### config.mk
export PLATFORM = ihp-sg13g2
export DESIGN_NAME = lsu_dmem_if
export DESIGN_NICKNAME = d
export VERILOG_FILES = /design/src/rtl/lsu_dmem_if.sv
export SDC_FILE = /design/constraint.sdc
export NUM_CORES = 1
export LEC_CHECK = 0
export ABC_AREA = 1
export BUFFER_PORTS_ARGS = -buffer_cell sg13g2_buf_2
export CORE_ASPECT_RATIO = 1.4
export CORE_MARGIN = 30
export CORE_UTILIZATION = 47
export CTS_BUF_LIST = sg13g2_buf_8 sg13g2_buf_16
export CTS_CLUSTER_DIAMETER = 100
export CTS_CLUSTER_SIZE = 6
export DETAILED_ROUTE_END_ITERATION = 10
export PLACE_DENSITY = 0.79
export SLEW_MARGIN = 20
export SYNTH_ARGS = -nofsm -noshare
export SYNTH_HDL_FRONTEND = slang
export SYNTH_SLANG_ARGS = --single-unit
### constraint.sdc
create_clock -name clk_i -period 1.06 [get_ports clk_i]
set_input_delay 0.212 -clock clk_i [delete_from_list [all_inputs] [get_ports clk_i]]
set_output_delay 0.212 -clock clk_i [all_outputs]
set_load 0.005 [all_outputs]
### src/rtl/lsu_dmem_if.sv
// Load/store unit data-memory interface: aligns byte/half/word accesses onto a 32-bit bus.
// Define LSU_TIMEOUT_EN to abandon a request or response that takes longer than 255 cycles.
//
// state  | meaning
// IDLE   | no transaction; accepts a new aligned op
// REQ    | dmem_req_o high, waiting for dmem_gnt_i
// WAIT   | load granted, waiting for dmem_rvalid_i
module lsu_dmem_if (
    input  logic        clk_i,
    input  logic        rstn_i,
    input  logic        valid_i,
    input  logic        is_load_i,
    input  logic        is_store_i,
    input  logic [1:0]  size_i,
    input  logic [31:0] addr_i,
    input  logic [31:0] wdata_i,
    input  logic        flush_i,
    output logic        dmem_req_o,
    output logic        dmem_we_o,
    output logic [3:0]  dmem_be_o,
    output logic [31:0] dmem_addr_o,
    output logic [31:0] dmem_wdata_o,
    input  logic        dmem_gnt_i,
    input  logic        dmem_rvalid_i,
    input  logic [31:0] dmem_rdata_i,
    output logic        busy_o,
    output logic        done_o,
    output logic [31:0] rdata_o,
    output logic        misaligned_o,
    output logic        err_o
);

    typedef enum logic [1:0] {S_IDLE, S_REQ, S_WAIT} state_t;

    state_t      state_q, state_d;
    logic        kill_q, kill_d;
    logic [31:0] addr_q, wdata_q, rdata_q;
    logic [3:0]  be_q;
    logic        we_q, done_q, mis_q;
    logic [1:0]  size_q, off_q;

    logic        op_valid, aligned, start, kill_now;
    logic        st_done, ld_done, tmo, tmo_fire;
    logic [3:0]  be_calc;
    logic [31:0] wdata_calc, ld_shift, ld_data;

    assign op_valid = valid_i & (is_load_i | is_store_i);
    assign start    = op_valid & aligned & ~flush_i & (state_q == S_IDLE);
    assign kill_now = kill_q | flush_i;

    always_comb begin
        aligned    = 1'b1;
        be_calc    = 4'b1111;
        wdata_calc = wdata_i;
        case (size_i)
            2'd0: begin
                be_calc    = 4'b0001 << addr_i[1:0];
                wdata_calc = {4{wdata_i[7:0]}};
            end
            2'd1: begin
                aligned    = ~addr_i[0];
                be_calc    = addr_i[1] ? 4'b1100 : 4'b0011;
                wdata_calc = {2{wdata_i[15:0]}};
            end
            default: aligned = (addr_i[1:0] == 2'b00);
        endcase
    end

    assign ld_shift = dmem_rdata_i >> {off_q, 3'b000};
    always_comb begin
        case (size_q)
            2'd0:    ld_data = {24'd0, ld_shift[7:0]};
            2'd1:    ld_data = {16'd0, ld_shift[15:0]};
            default: ld_data = ld_shift;
        endcase
    end

    assign st_done  = (state_q == S_REQ)  & dmem_gnt_i & we_q & ~kill_now;
    assign ld_done  = (state_q == S_WAIT) & dmem_rvalid_i & ~kill_now;
    // A completing handshake wins over a timeout landing in the same cycle.
    assign tmo_fire = tmo & ~((state_q == S_REQ) & dmem_gnt_i)
                          & ~((state_q == S_WAIT) & dmem_rvalid_i);

    always_comb begin
        state_d = state_q;
        case (state_q)
            S_IDLE: if (start) state_d = S_REQ;
            S_REQ: begin
                if (dmem_gnt_i)    state_d = we_q ? S_IDLE : S_WAIT;
                else if (tmo_fire) state_d = S_IDLE;
            end
            S_WAIT: begin
                if (dmem_rvalid_i) state_d = S_IDLE;
                else if (tmo_fire) state_d = S_IDLE;
            end
            default: state_d = S_IDLE;
        endcase
        kill_d = (state_d != S_IDLE) & kill_now;
    end

    always_ff @(posedge clk_i) begin
        if (!rstn_i) begin
            state_q <= S_IDLE;
            kill_q  <= 1'b0;
            addr_q  <= '0;
            be_q    <= '0;
            we_q    <= 1'b0;
            wdata_q <= '0;
            size_q  <= '0;
            off_q   <= '0;
            done_q  <= 1'b0;
            mis_q   <= 1'b0;
            rdata_q <= '0;
        end else begin
            state_q <= state_d;
            kill_q  <= kill_d;
            done_q  <= st_done | ld_done;
            mis_q   <= op_valid & ~aligned & ~flush_i & (state_q == S_IDLE);
            if (start) begin
                addr_q  <= {addr_i[31:2], 2'b00};
                be_q    <= be_calc;
                we_q    <= is_store_i;
                wdata_q <= wdata_calc;
                size_q  <= size_i;
                off_q   <= addr_i[1:0];
            end
            if (ld_done) rdata_q <= ld_data;
        end
    end

`ifdef LSU_TIMEOUT_EN
    logic [7:0] cnt_q;
    logic       err_q;

    // Firing on 254 means the abort edge is the one where the count reaches 255.
    assign tmo = (state_q != S_IDLE) & (cnt_q == 8'd254);

    always_ff @(posedge clk_i) begin
        if (!rstn_i) begin
            cnt_q <= '0;
            err_q <= 1'b0;
        end else begin
            err_q <= tmo_fire;
            if (start)                    cnt_q <= '0;
            else if (state_q != S_IDLE)   cnt_q <= cnt_q + 8'd1;
        end
    end
    assign err_o = err_q;
`else
    assign tmo   = 1'b0;
    assign err_o = 1'b0;
`endif

    assign dmem_req_o   = (state_q == S_REQ);
    assign dmem_we_o    = we_q;
    assign dmem_be_o    = be_q;
    assign dmem_addr_o  = addr_q;
    assign dmem_wdata_o = wdata_q;
    assign busy_o       = start | (state_q != S_IDLE);
    assign done_o       = done_q;
    assign rdata_o      = rdata_q;
    assign misaligned_o = mis_q;

endmodule
==> Word level (Yosys, flattened, before mapping) <==
Cells that the tools add are included.
{ "totals": {"register_bits": 108, "out_inout_bits": 106, "wordCells": 54} }
{ "op_classes": {"eq_ne": 4, "n_shift": 2, "muxes": 10, "bitwise": 21, "n_reduce_logical": 6} }
{ "op_table": {"columns": ["operator", "n"], "rows": [
  ["$pmux 32 s2", 2],
  ["$shr 32x5->32", 1],
  ["$and 1x1->1", 13],
  ["$logic_not 2->1", 4],
  ["$mux 2", 4],
  ["$pmux 4 s2", 1],
  ["$eq 2x1->1 const B", 3],
  ["$pmux 2 s3", 1],
  ["$mux 4", 1],
  ["$not 1->1", 4],
  ["$or 1x1->1", 4],
  ["$reduce_bool 2->1", 2],
  ["$shl 1x2->4 const A", 1],
  ["$eq 2x2->1 const B", 1],
  ["$pmux 1 s2", 1]
]} }

==> Longest topological paths before layout <==
Gate-level depths: netlist of run 1.
{ "depth": {"word_depth": 9, "ltp_mapped": 10, "depth_no_buf": 8} }

==> Worst setup path after synthesis of run 1 <==
Ideal clock, no wire load.
{ "synth_path": {"kind": "input to register", "start": "in size_i[1]", "end": "reg off_q[0]", "setup_time_ps": 125, "t_arrival_ps": 899, "path_slack_ps": 36, "stages": 8, "path_buffers": 3, "cell_sequence": "buf_4 -> nor2_2 -> nand2b_1 -> nand2_2 -> buf_4 -> buf_2 -> nor2_1 -> nor3_2"} }
{ "synth_via": {"elab_chain_cells": 5} }
{ "synth_lines": {"columns": ["item", "line", "text"], "rows": [
  ["start, declared", "14", "input logic [1:0] size_i,"],
  ["$eq 2x1->1 / $logic_not 2->1 (equally long branches)", "55", "case (size_i)"],
  ["$pmux 1 s2 (*)", "55", null],
  ["$and 1x1->1 (*) (3 in a row)", "48", "assign start = op_valid & aligned & ~flush_i & (state_q == S_IDLE);"],
  ["end signal, assigned", "125", "off_q <= addr_i[1:0];"],
  ["end, declared", "40", "logic [1:0] size_q, off_q;"]
]} }
Every way passes the cells marked *; elsewhere a longest branch is shown, timed or not.
A chain may end at the register's enable or synchronous reset.

==> Final worst setup path of run 1 <==
{ "layout_path": {"start": "reg state_q[1]", "end": "out busy_o"} }
{ "layout_via": {"elab_chain_cells": 3} }
{ "layout_lines": {"columns": ["item", "line", "text"], "rows": [
  ["start, declared", "35", "state_t state_q, state_d;"],
  ["start signal, assigned", "115", "state_q <= state_d;"],
  ["$logic_not 2->1", "48", null],
  ["$and 1x1->1", "48", null],
  ["$or 1x1->1 (*)", "159", "assign busy_o = start | (state_q != S_IDLE);"],
  ["end, declared", "26", "output logic busy_o,"]
]} }
Marked as above.

==> results.json, run 1 <==
{
  "timing.fmax_mhz": 820.6,
  "outcome": "finished, violations left",
  "start_util_pct": 48.00,
  "worstPathRequired_ns": 0.85,
  "irDropWorstVdd_mv": 12.17,
  "drc": 0,
  "ctsLongestPathBuffers": 2,
  "grt_use_metal4_pct": 0.1234,
  "total_power_mw": 10.11,
  "reg2reg_depth": 10,
  "whs_path_depth": 3,
  "pwr_density_cell_nw_per_um2": 683.4,
  "holdBufCountCts": 0,
  "ant_nets": 0,
  "rows": 45,
  "cts.clk_slew.worst_paths_ns": 0.03,
  "synth_area_per_cell_um2": 14.58,
  "grt_pass1_wl_um": 40150,
  "path_max_fanout": 3,
  "hold_viol": 0,
  "die_area_um2": 42730,
  "cts_tree": "done",
  "grt_max_degree": 17,
  "fp.dieH_um": 232.9,
  "fin_worst_skew_ns": 0.003646,
  "p_leak_nw": 482.7,
  "gr-max-usage-layer": "Metal2",
  "drtIter0Drc": 283,
  "antenna_found_initial": 0,
  "tightest_slew_ns": 0.3410,
  "avgViaCountPerCell": 5.203,
  "place_ws_ns": -0.2895,
  "n_antenna_cell": 0,
  "finalCritPeriodShare_pct": 115.0,
  "worstPathArrival_ns": 1.01,
  "critPathKind": "flop to primary output",
  "setup_violations": 71,
  "cts_htree_levels": 4,
  "failed_checks": "max-fanout violations, negative setup slack",
  "gr-total-overflow": 0,
  "wl_per_cell_um": 25.68,
  "slew_headroom_pct": 86.40,
  "rsz0062_at_grt": "true",
  "grt_usage_pct": 8.502,
  "slew_violations": 0,
  "num_io_pins": 212,
  "routed_wl_um": 27990,
  "drive_gt1_share_pct": 31.28,
  "synth_seq_cells": 108,
  "fanout_violations": 1,
  "synthCells": 688,
  "syn_area_um2": 10030,
  "reg2reg_slack_ns": -0.15,
  "metal3_usage_pct": 13.43,
  "cts.sinks": 108,
  "taps": 0,
  "area_growth_pct": 47.49,
  "cap_violations": 0,
  "final_nets": 1194,
  "end_kind": "primary output",
  "coreArea_um2": 20900,
  "finalSetupTns_ns": -8.275,
  "cts-root-buf": "buf_8",
  "hp-class": "input pin to flop",
  "fp.dieW_um": 183.5,
  "numPortBuffers": 208,
  "cts_made_buffers": 17,
  "synth.distinct_cells": 22,
  "clk_latency_ns": 0.30,
  "gp_congestion": 0.5831,
  "ys_seq_area_share_pct": 52.73,
  "grt_pass1_vias": 5638,
  "firstDrtPassIters": 5,
  "setup_ws_ns": -0.1586,
  "grt_use_metal2_pct": 21.28,
  "hpwl_um": 23110,
  "start_kind": "flop",
  "yosysWarnings": 1,
  "num_vias": 5671,
  "min_period_ns": 1.219,
  "nFillCells": 1042
}
-- sequential cells by signal, indices dropped and copies added, names as in the netlist, 2 cells and up --
signal / flops
dmem_wdata_o: 32
rdata_o: 32
dmem_addr_o: 30
dmem_be_o: 4
off_q: 2
size_q: 2
state_q: 2
-- routing by layer --
metal	routed length (um)	part of all wire, %	up-vias
Metal4	993	3.5	4
Metal3	12360	44	123
Metal1	-	-	3001
Metal2	14630	52	2543
Metal5	14	0.050	-
-- cell type report --
| cell class | instances | area (um2) | share of cell area (%) |
|---|---|---|---|
| Timing Repair Buffer | 322 | 3391 | 22.92 |
| Multi-Input combinational cell | 497 | 4353 | 29.41 |
| Clock buffer | 17 | 749.3 | 5.064 |
| Tie cell | 111 | 805.6 | 5.444 |
| Sequential cell | 108 | 5296 | 35.79 |
| Clock inverter | 4 | 21.77 | 0.1471 |
| Inverter | 31 | 181.4 | 1.226 |
-- placed cells by master (no fill, tap or decap) --
cell	n
buf_2	222
tielo	3
dfrbpq_1	105
buf_16	17
buf_4	8
nor2_2	19
inv_4	2
buf_1	57
a21oi_2	5
o21ai_1	34
a21oi_1	56
nand2b_1	7
nand3_1	11
nor3_1	56
tiehi	108
inv_2	1
nor2_1	166
nor3_2	20
nor2b_1	11
nand2_2	7
buf_8	35
mux2_1	8
nand2_1	95
inv_1	32
dfrbpq_2	3
nor4_2	2
-- worst paths after layout --
path                                                     end                      from
worst min-delay path            dmem_addr_o[12]$_SDFFE_PN0P_                addr_i[12]
worst max-delay path                                  busy_o     state_q[1]$_SDFF_PN0_
worst max register to register     dmem_be_o[0]$_SDFFE_PN0P_     state_q[1]$_SDFF_PN0_
worst min register to register      rdata_o[24]$_SDFFE_PN0P_  rdata_o[24]$_SDFFE_PN0P_
-- logic make-up (layout without fill, tap and decap cells) --
logic type | count (synthesis) | in the layout | share of synthesized area, %
muxes | 8 | 8 | 1.447
DFF | 108 | 108 | 52.73
buffers and inverters | 81 | 374 | 6.401
other | 2 | 111 | 0.1447
AOI/OAI and AO/OA | 95 | 95 | 8.590
and+or+nand+nor | 394 | 394 | 30.69
-- Yosys cell counts (all sizes together) --
| cell type | n | area (um2) |
|---|---|---|
| a21oi | 61 | 553.4 |
| tiehi | 1 | 7.258 |
| nand3 | 11 | 99.79 |
| inv | 31 | 172.4 |
| nand2b | 7 | 63.50 |
| nor4 | 2 | 21.77 |
| nor2b | 11 | 99.79 |
| nor3 | 76 | 696.7 |
| mux2 | 8 | 145.2 |
| tielo | 1 | 7.258 |
| nor2 | 185 | 1350 |
| dfrbpq | 108 | 5291 |
| nand2 | 102 | 747.5 |
| o21ai | 34 | 308.4 |
| buf | 50 | 469.9 |
-- critical path, stage by stage, from the launching register on --
cell	delay, ns
dfrbpq_2	0.19
nor2_2	0.08
nand2_2	0.08
nor2_2	0.07
nand2_2	0.08
buf_8	0.09
nand2_2	0.05
buf_8	0.08
-- metrics by stage --
step                utilization, %  cells  area (um2)  hold slack (ns)
global route                 70.80   1090       14800          0.07906
global placement             63.36   1054       13240           0.2905
finish                       70.80   1090       14800           0.1042
detailed placement           63.39   1055       13250           0.2941
floorplan                        -    797       10820           0.2850
CTS                          68.96   1090       14410          0.08273
-- power by group --
part,total [mW],internal (mW),switching [mW]
Clock,3.41,2.27,1.14
Sequential,5.75,5.70,0.0507
Combinational,0.958,0.448,0.509
-- timing repair --
action	CTS	global route
setup endpoints to repair	59	100
resized for setup	43	64
pin swaps	5	10
setup buffers	14	4
(Power assumes the default switching activity.)
==> run 2, diff against run 1 <==
Settings changed: CORE_MARGIN 30 to not set, REMOVE_ABC_BUFFERS set to 1.
==> run 2 against run 1 <==
The flow still finishes with violations (max-fanout violations, negative setup slack); die area decreased by 23%; final cell count rose by 0.55%; sequential cell count did not move; core utilization increased by 1.1 points; fmax increased by 1.7%; via count shrank 0.12%; sequential power hardly changed; clock skew grew 0.0040 ns; setup slack improved by 0.020 ns; count of clock-buffer cells in the layout is the same; critical endpoint unchanged; highest routed layer is now Metal4.
==> results.json, run 2 (same netlist as run 1, synthesis figures left out) <==
{
  "outcome": "finished, violations left",
  "failed_checks": "max-fanout violations, negative setup slack",
  "n_antenna_cell": 0,
  "start_kind": "flop",
  "coreArea_um2": 20900,
  "routed_wl_um": 25200,
  "rsz0062_at_grt": "true",
  "ant_nets": 0,
  "antenna_found_initial": 0,
  "gr-total-overflow": 0,
  "cts_tree": "done",
  "final_nets": 1200,
  "path_delay_family": "simple AND/OR/NAND/NOR gates",
  "pwr_density_cell_nw_per_um2": 674.3,
  "utilization_pct": 71.94,
  "cpPeakStageDelay_ns": 0.18,
  "multiInputGateArea_um2": 4391,
  "worstPathArrival_ns": 0.99,
  "avgViaCountPerCell": 5.168,
  "grt_pass1_wl_um": 38670,
  "num_io_pins": 212,
  "end_kind": "primary output",
  "cts.sinks": 108,
  "grt_max_degree": 17,
  "min_period_ns": 1.199,
  "cts.clk_slew.worst_paths_ns": 0.03,
  "taps": 0,
  "mostFrequentLayoutCells": "buf_2, nor2_1, dfrbpq_1, tiehi, nand2_1",
  "fin_worst_skew_ns": 0.007610,
  "critPathKind": "flop to primary output",
  "worst_path_max_delay_cell": "dfrbpq_1",
  "wl_metal4_um": 693,
  "firstDrtPassIters": 4,
  "fanout_violations": 1,
  "slew_violations": 0,
  "hpwl_um": 19800,
  "num_vias": 5664,
  "clk_latency_ns": 0.30,
  "netSwitchingFraction_pct": 16.69,
  "area_growth_pct": 49.87,
  "cts_htree_levels": 4,
  "numPortBuffers": 208,
  "setup_ws_ns": -0.1387,
  "fp.dieH_um": 207.9,
  "cts_made_buffers": 17,
  "hold_viol": 0,
  "tightest_slew_ns": 0.4196,
  "grt_pass1_vias": 5854,
  "layout_commonest_cell": "buf_2",
  "ctsLongestPathBuffers": 2,
  "finalCritPeriodShare_pct": 113.1,
  "p_seq_share_pct": 56.7,
  "top_layer": "Metal4",
  "p_int_mw": 8.447,
  "place_ws_ns": -0.3635,
  "wl_per_cell_um": 22.99,
  "wl_metal2_um": 14270,
  "die_area_um2": 32950,
  "path_cells": "nor2_2, nand2_2, nor2_2, nand2_2, buf_8, nand2_2, buf_2",
  "crit_top_cell": "nand2_2",
  "power_frac_comb_pct": 9.7,
  "nFillCells": 1000,
  "worstPathRequired_ns": 0.85,
  "path_buf_inv": 2,
  "timing.fmax_mhz": 834.2,
  "cts-root-buf": "buf_8",
  "path_max_fanout": 2,
  "register_area_um2": 5291,
  "grt_usage_pct": 10.25,
  "p_clk_share_pct": 33.6,
  "p_leak_nw": 476.8,
  "rows": 45,
  "hp-class": "input pin to flop",
  "setup_violations": 103,
  "drc": 0,
  "metal3_length_um": 10230,
  "switchingPower_mw": 1.692,
  "gp_congestion": 0.5664,
  "cap_violations": 0,
  "start_util_pct": 48.00,
  "drive_gt1_share_pct": 31.75,
  "irDropWorstVdd_mv": 24.89,
  "drtIter0Drc": 266,
  "fp.dieW_um": 158.5,
  "slew_headroom_pct": 83.27
}
run 2: timing repair:
action | CTS | global route
setup endpoints to repair | 90 | 106
resized for setup | 82 | 30
hold buffers | 0 | 0
setup buffers | 10 | 3
pin swaps | 10 | 4
run 2: worst paths after layout:
path                                  endpoint  depth (start not counted)  slack [ns]                startpoint
setup / recovery                        busy_o                          7       -0.14     state_q[1]$_SDFF_PN0_
hold / removal    dmem_addr_o[19]$_SDFFE_PN0P_                          3        0.10                addr_i[19]
setup reg to reg  dmem_wdata_o[0]$_SDFFE_PN0P_                         11       -0.11     state_q[1]$_SDFF_PN0_
hold reg to reg       rdata_o[26]$_SDFFE_PN0P_                          2        0.30  rdata_o[26]$_SDFFE_PN0P_
run 2: worst reg2reg max path, stage by stage (launching register included):
cell and delay (ns):
dfrbpq_1 0.18, nor2_2 0.09, nand2_2 0.07, nor2_2 0.08, nand2_2 0.08, buf_2 0.13, buf_16 0.09, inv_8 0.03
buf_16 0.09, buf_16 0.08, nor2_2 0.04, nor3_2 0.09
run 2: final cells by class:
type,count,area share (%)
Clock buffer,17,4.983
Clock inverter,4,0.1448
Inverter,31,1.219
Multi-Input combinational cell,497,29.20
Sequential cell,108,35.18
Tie cell,111,5.357
Timing Repair Buffer,328,23.91
run 2: power by group through the flow:
stage	combinational [mW]	sequential, mW	clock (mW)
floorplan	0.344	5.80	0
global placement	0.815	5.79	0
finish	0.982	5.75	3.41
CTS	0.935	5.75	3.47
detailed placement	0.831	5.80	0
global route	1.08	5.76	3.61
run 2: layer usage:
metal   track usage, %  up-vias
Metal3           14.72      125
Metal1               -     3007
Metal2           27.80     2532
Metal4          0.3384        0
Metal5               0        -
run 2: metrics by stage:
stage	power, mW	hold WS [ns]	area [um2]	TNS [ns]	cells
after global placement	6.609	0.2865	13340	-7.051	1060
after CTS	10.15	0.08017	14830	-4.532	1094
after detailed placement	6.627	0.2910	13360	-18.55	1063
after floorplan	6.142	0.2850	10350	-130.04	747
after global routing	10.45	0.07013	15040	-14.50	1096
final	10.14	0.1034	15040	-6.610	1096
==> run 3, diff against run 2 <==
Settings changed: REMOVE_ABC_BUFFERS 1 to not set, TNS_END_PERCENT set to 10.
==> run 3 against run 2 <==
The run still ends with max-fanout violations, negative setup slack unresolved; sequential power is essentially flat; via count shrank 1.4%; sequential share of layout area is 1.3 points higher; critical path type unchanged; largest cell class unchanged.
==> results.json, run 3 (same netlist as run 1, synthesis figures left out) <==
{
  "p_clk_share_pct": 33.9,
  "slew_violations": 0,
  "end_kind": "primary output",
  "critPathKind": "flop to primary output",
  "cts.sinks": 108,
  "outcome": "finished, violations left",
  "grt_usage_pct": 9.986,
  "drc": 0,
  "metal3_length_um": 10980,
  "pwr_density_cell_nw_per_um2": 691.7,
  "numPortBuffers": 208,
  "firstDrtPassIters": 5,
  "gp_congestion": 0.5969,
  "area_growth_pct": 44.76,
  "grt_max_degree": 17,
  "start_util_pct": 48.00,
  "gr-total-overflow": 0,
  "n_antenna_cell": 0,
  "routed_wl_um": 24850,
  "slew_headroom_pct": 86.71,
  "cap_violations": 0,
  "clk_latency_ns": 0.30,
  "dp.cells": 1058,
  "placed_area_um2": 13260,
  "hp-class": "input pin to flop",
  "setup_violations": 72,
  "start_kind": "flop",
  "path_cells": "nor2_2, buf_1, buf_1, buf_1, buf_1, nand2_2, buf_2",
  "cts_made_buffers": 17,
  "cpPeakStageDelay_ns": 0.19,
  "wl_metal4_um": 773,
  "p_int_mw": 8.376,
  "utilization_pct": 69.49,
  "antenna_found_initial": 0,
  "min_period_ns": 1.172,
  "irDropWorstVdd_mv": 26.18,
  "wl_metal2_um": 13080,
  "drive_gt1_share_pct": 29.41,
  "cts-root-buf": "buf_8",
  "final_cell_area_um2": 14520,
  "rows": 45,
  "p_leak_nw": 485.0,
  "top_layer": "Metal5",
  "p_seq_share_pct": 57.2,
  "layout_commonest_cell": "buf_2",
  "path_delay_family": "buffers and inverters",
  "netSwitchingFraction_pct": 16.63,
  "total_power_mw": 10.05,
  "fanout_violations": 1,
  "cts.clk_slew.worst_paths_ns": 0.03,
  "final_nets": 1192,
  "die_area_um2": 32950,
  "power_frac_comb_pct": 8.9,
  "coreArea_um2": 20900,
  "drtIter0Drc": 244,
  "crit_top_cell": "buf_1",
  "switchingPower_mw": 1.671,
  "worstPathRequired_ns": 0.85,
  "hpwl_um": 20340,
  "rsz0062_at_grt": "true",
  "failed_checks": "max-fanout violations, negative setup slack",
  "tightest_slew_ns": 0.3333,
  "ant_nets": 0,
  "final_cells": 1088,
  "fin_worst_skew_ns": 0.008131,
  "mostFrequentLayoutCells": "buf_2, nor2_1, tiehi",
  "timing.fmax_mhz": 853.0,
  "num_io_pins": 212,
  "fp.dieW_um": 158.5,
  "taps": 0,
  "path_max_fanout": 2,
  "setup_ws_ns": -0.1123,
  "grt_pass1_vias": 5682,
  "ctsLongestPathBuffers": 2,
  "cts_htree_levels": 4,
  "finalCritPeriodShare_pct": 110.6,
  "cts_tree": "done",
  "avgViaCountPerCell": 5.134,
  "num_vias": 5586,
  "wl_per_cell_um": 22.84,
  "path_buf_inv": 5,
  "fp.dieH_um": 207.9,
  "worstPathArrival_ns": 0.96,
  "grt_pass1_wl_um": 37400,
  "hold_viol": 0,
  "worst_path_max_delay_cell": "dfrbpq_2"
}
[run 3: cell types whose count changed in the layout (fill, tap and decap cells not counted), moves of 3 or more]
| cell | before | now |
|---|---|---|
| buf_1 | 61 | 64 |
| buf_4 | 13 | 10 |
| nor2_2 | 30 | 10 |
| nor3_2 | 25 | 18 |
| nor2_1 | 155 | 175 |
| buf_16 | 25 | 16 |
| nand2_1 | 98 | 95 |
| a21oi_1 | 59 | 55 |
| nor3_1 | 51 | 58 |
| nand2_2 | 4 | 7 |
| a21oi_2 | 2 | 6 |
[run 3: area by class of cell]
type | instances | area [um2]
repair buffers | 320 | 3175
fillers | 1079 | 6378
multi-input cells | 497 | 4300
clock inverters | 4 | 21.77
flip-flops and latches | 108 | 5294
clock buffers | 17 | 749.3
tie cells | 111 | 805.6
inverters | 31 | 177.8
[run 3: per-layer routing]
layer   up-vias  GRT usage [%]
Metal1     2991              -
Metal2     2476          25.88
Metal3      117          15.47
Metal4        2              0
Metal5        -              0
[run 3: final timing paths]
kind                       startpoint  depth (start not counted)                       endpoint  slack (ns)
max             state_q[1]$_SDFF_PN0_                          7                         busy_o       -0.11
min                        addr_i[18]                          3   dmem_addr_o[18]$_SDFFE_PN0P_        0.11
max reg2reg     state_q[1]$_SDFF_PN0_                         11  dmem_wdata_o[25]$_SDFFE_PN0P_       -0.07
min reg2reg  rdata_o[28]$_SDFFE_PN0P_                          2       rdata_o[28]$_SDFFE_PN0P_        0.30
[run 3: worst min-delay path: stages]
cell and delay, ns:
buf_2 0.06, nor2_2 0.05, nor3_1 0.04
[run 3: through the flow]
stage               worst slack (ns)  setup TNS [ns]  hold slack (ns)
floorplan                    0.03623               0           0.2850
global placement             -0.1413          -11.96           0.2866
detailed placement           -0.1909          -15.03           0.2935
CTS                          -0.1530          -6.485          0.08402
global route                 -0.1909          -11.53          0.07711
finish                       -0.1123          -3.062           0.1050
[run 3: power by group through the flow]
stage,combinational [mW],sequential [mW],clock [mW]
floorplan,0.403,5.79,0
global placement,0.812,5.80,0
detailed placement,0.826,5.80,0
CTS,0.840,5.75,3.48
global route,0.987,5.76,3.61
finish,0.891,5.75,3.41
[run 3: repair_timing]
| action | 4_1_cts | 5_1_grt |
|---|---|---|
| hold buffers | 0 | 0 |
| endpoints found under the setup margin | 103 | 104 |
| setup buffers | 6 | 3 |
| pin swaps | 4 | 7 |
| gates resized for setup | 14 | 58 |
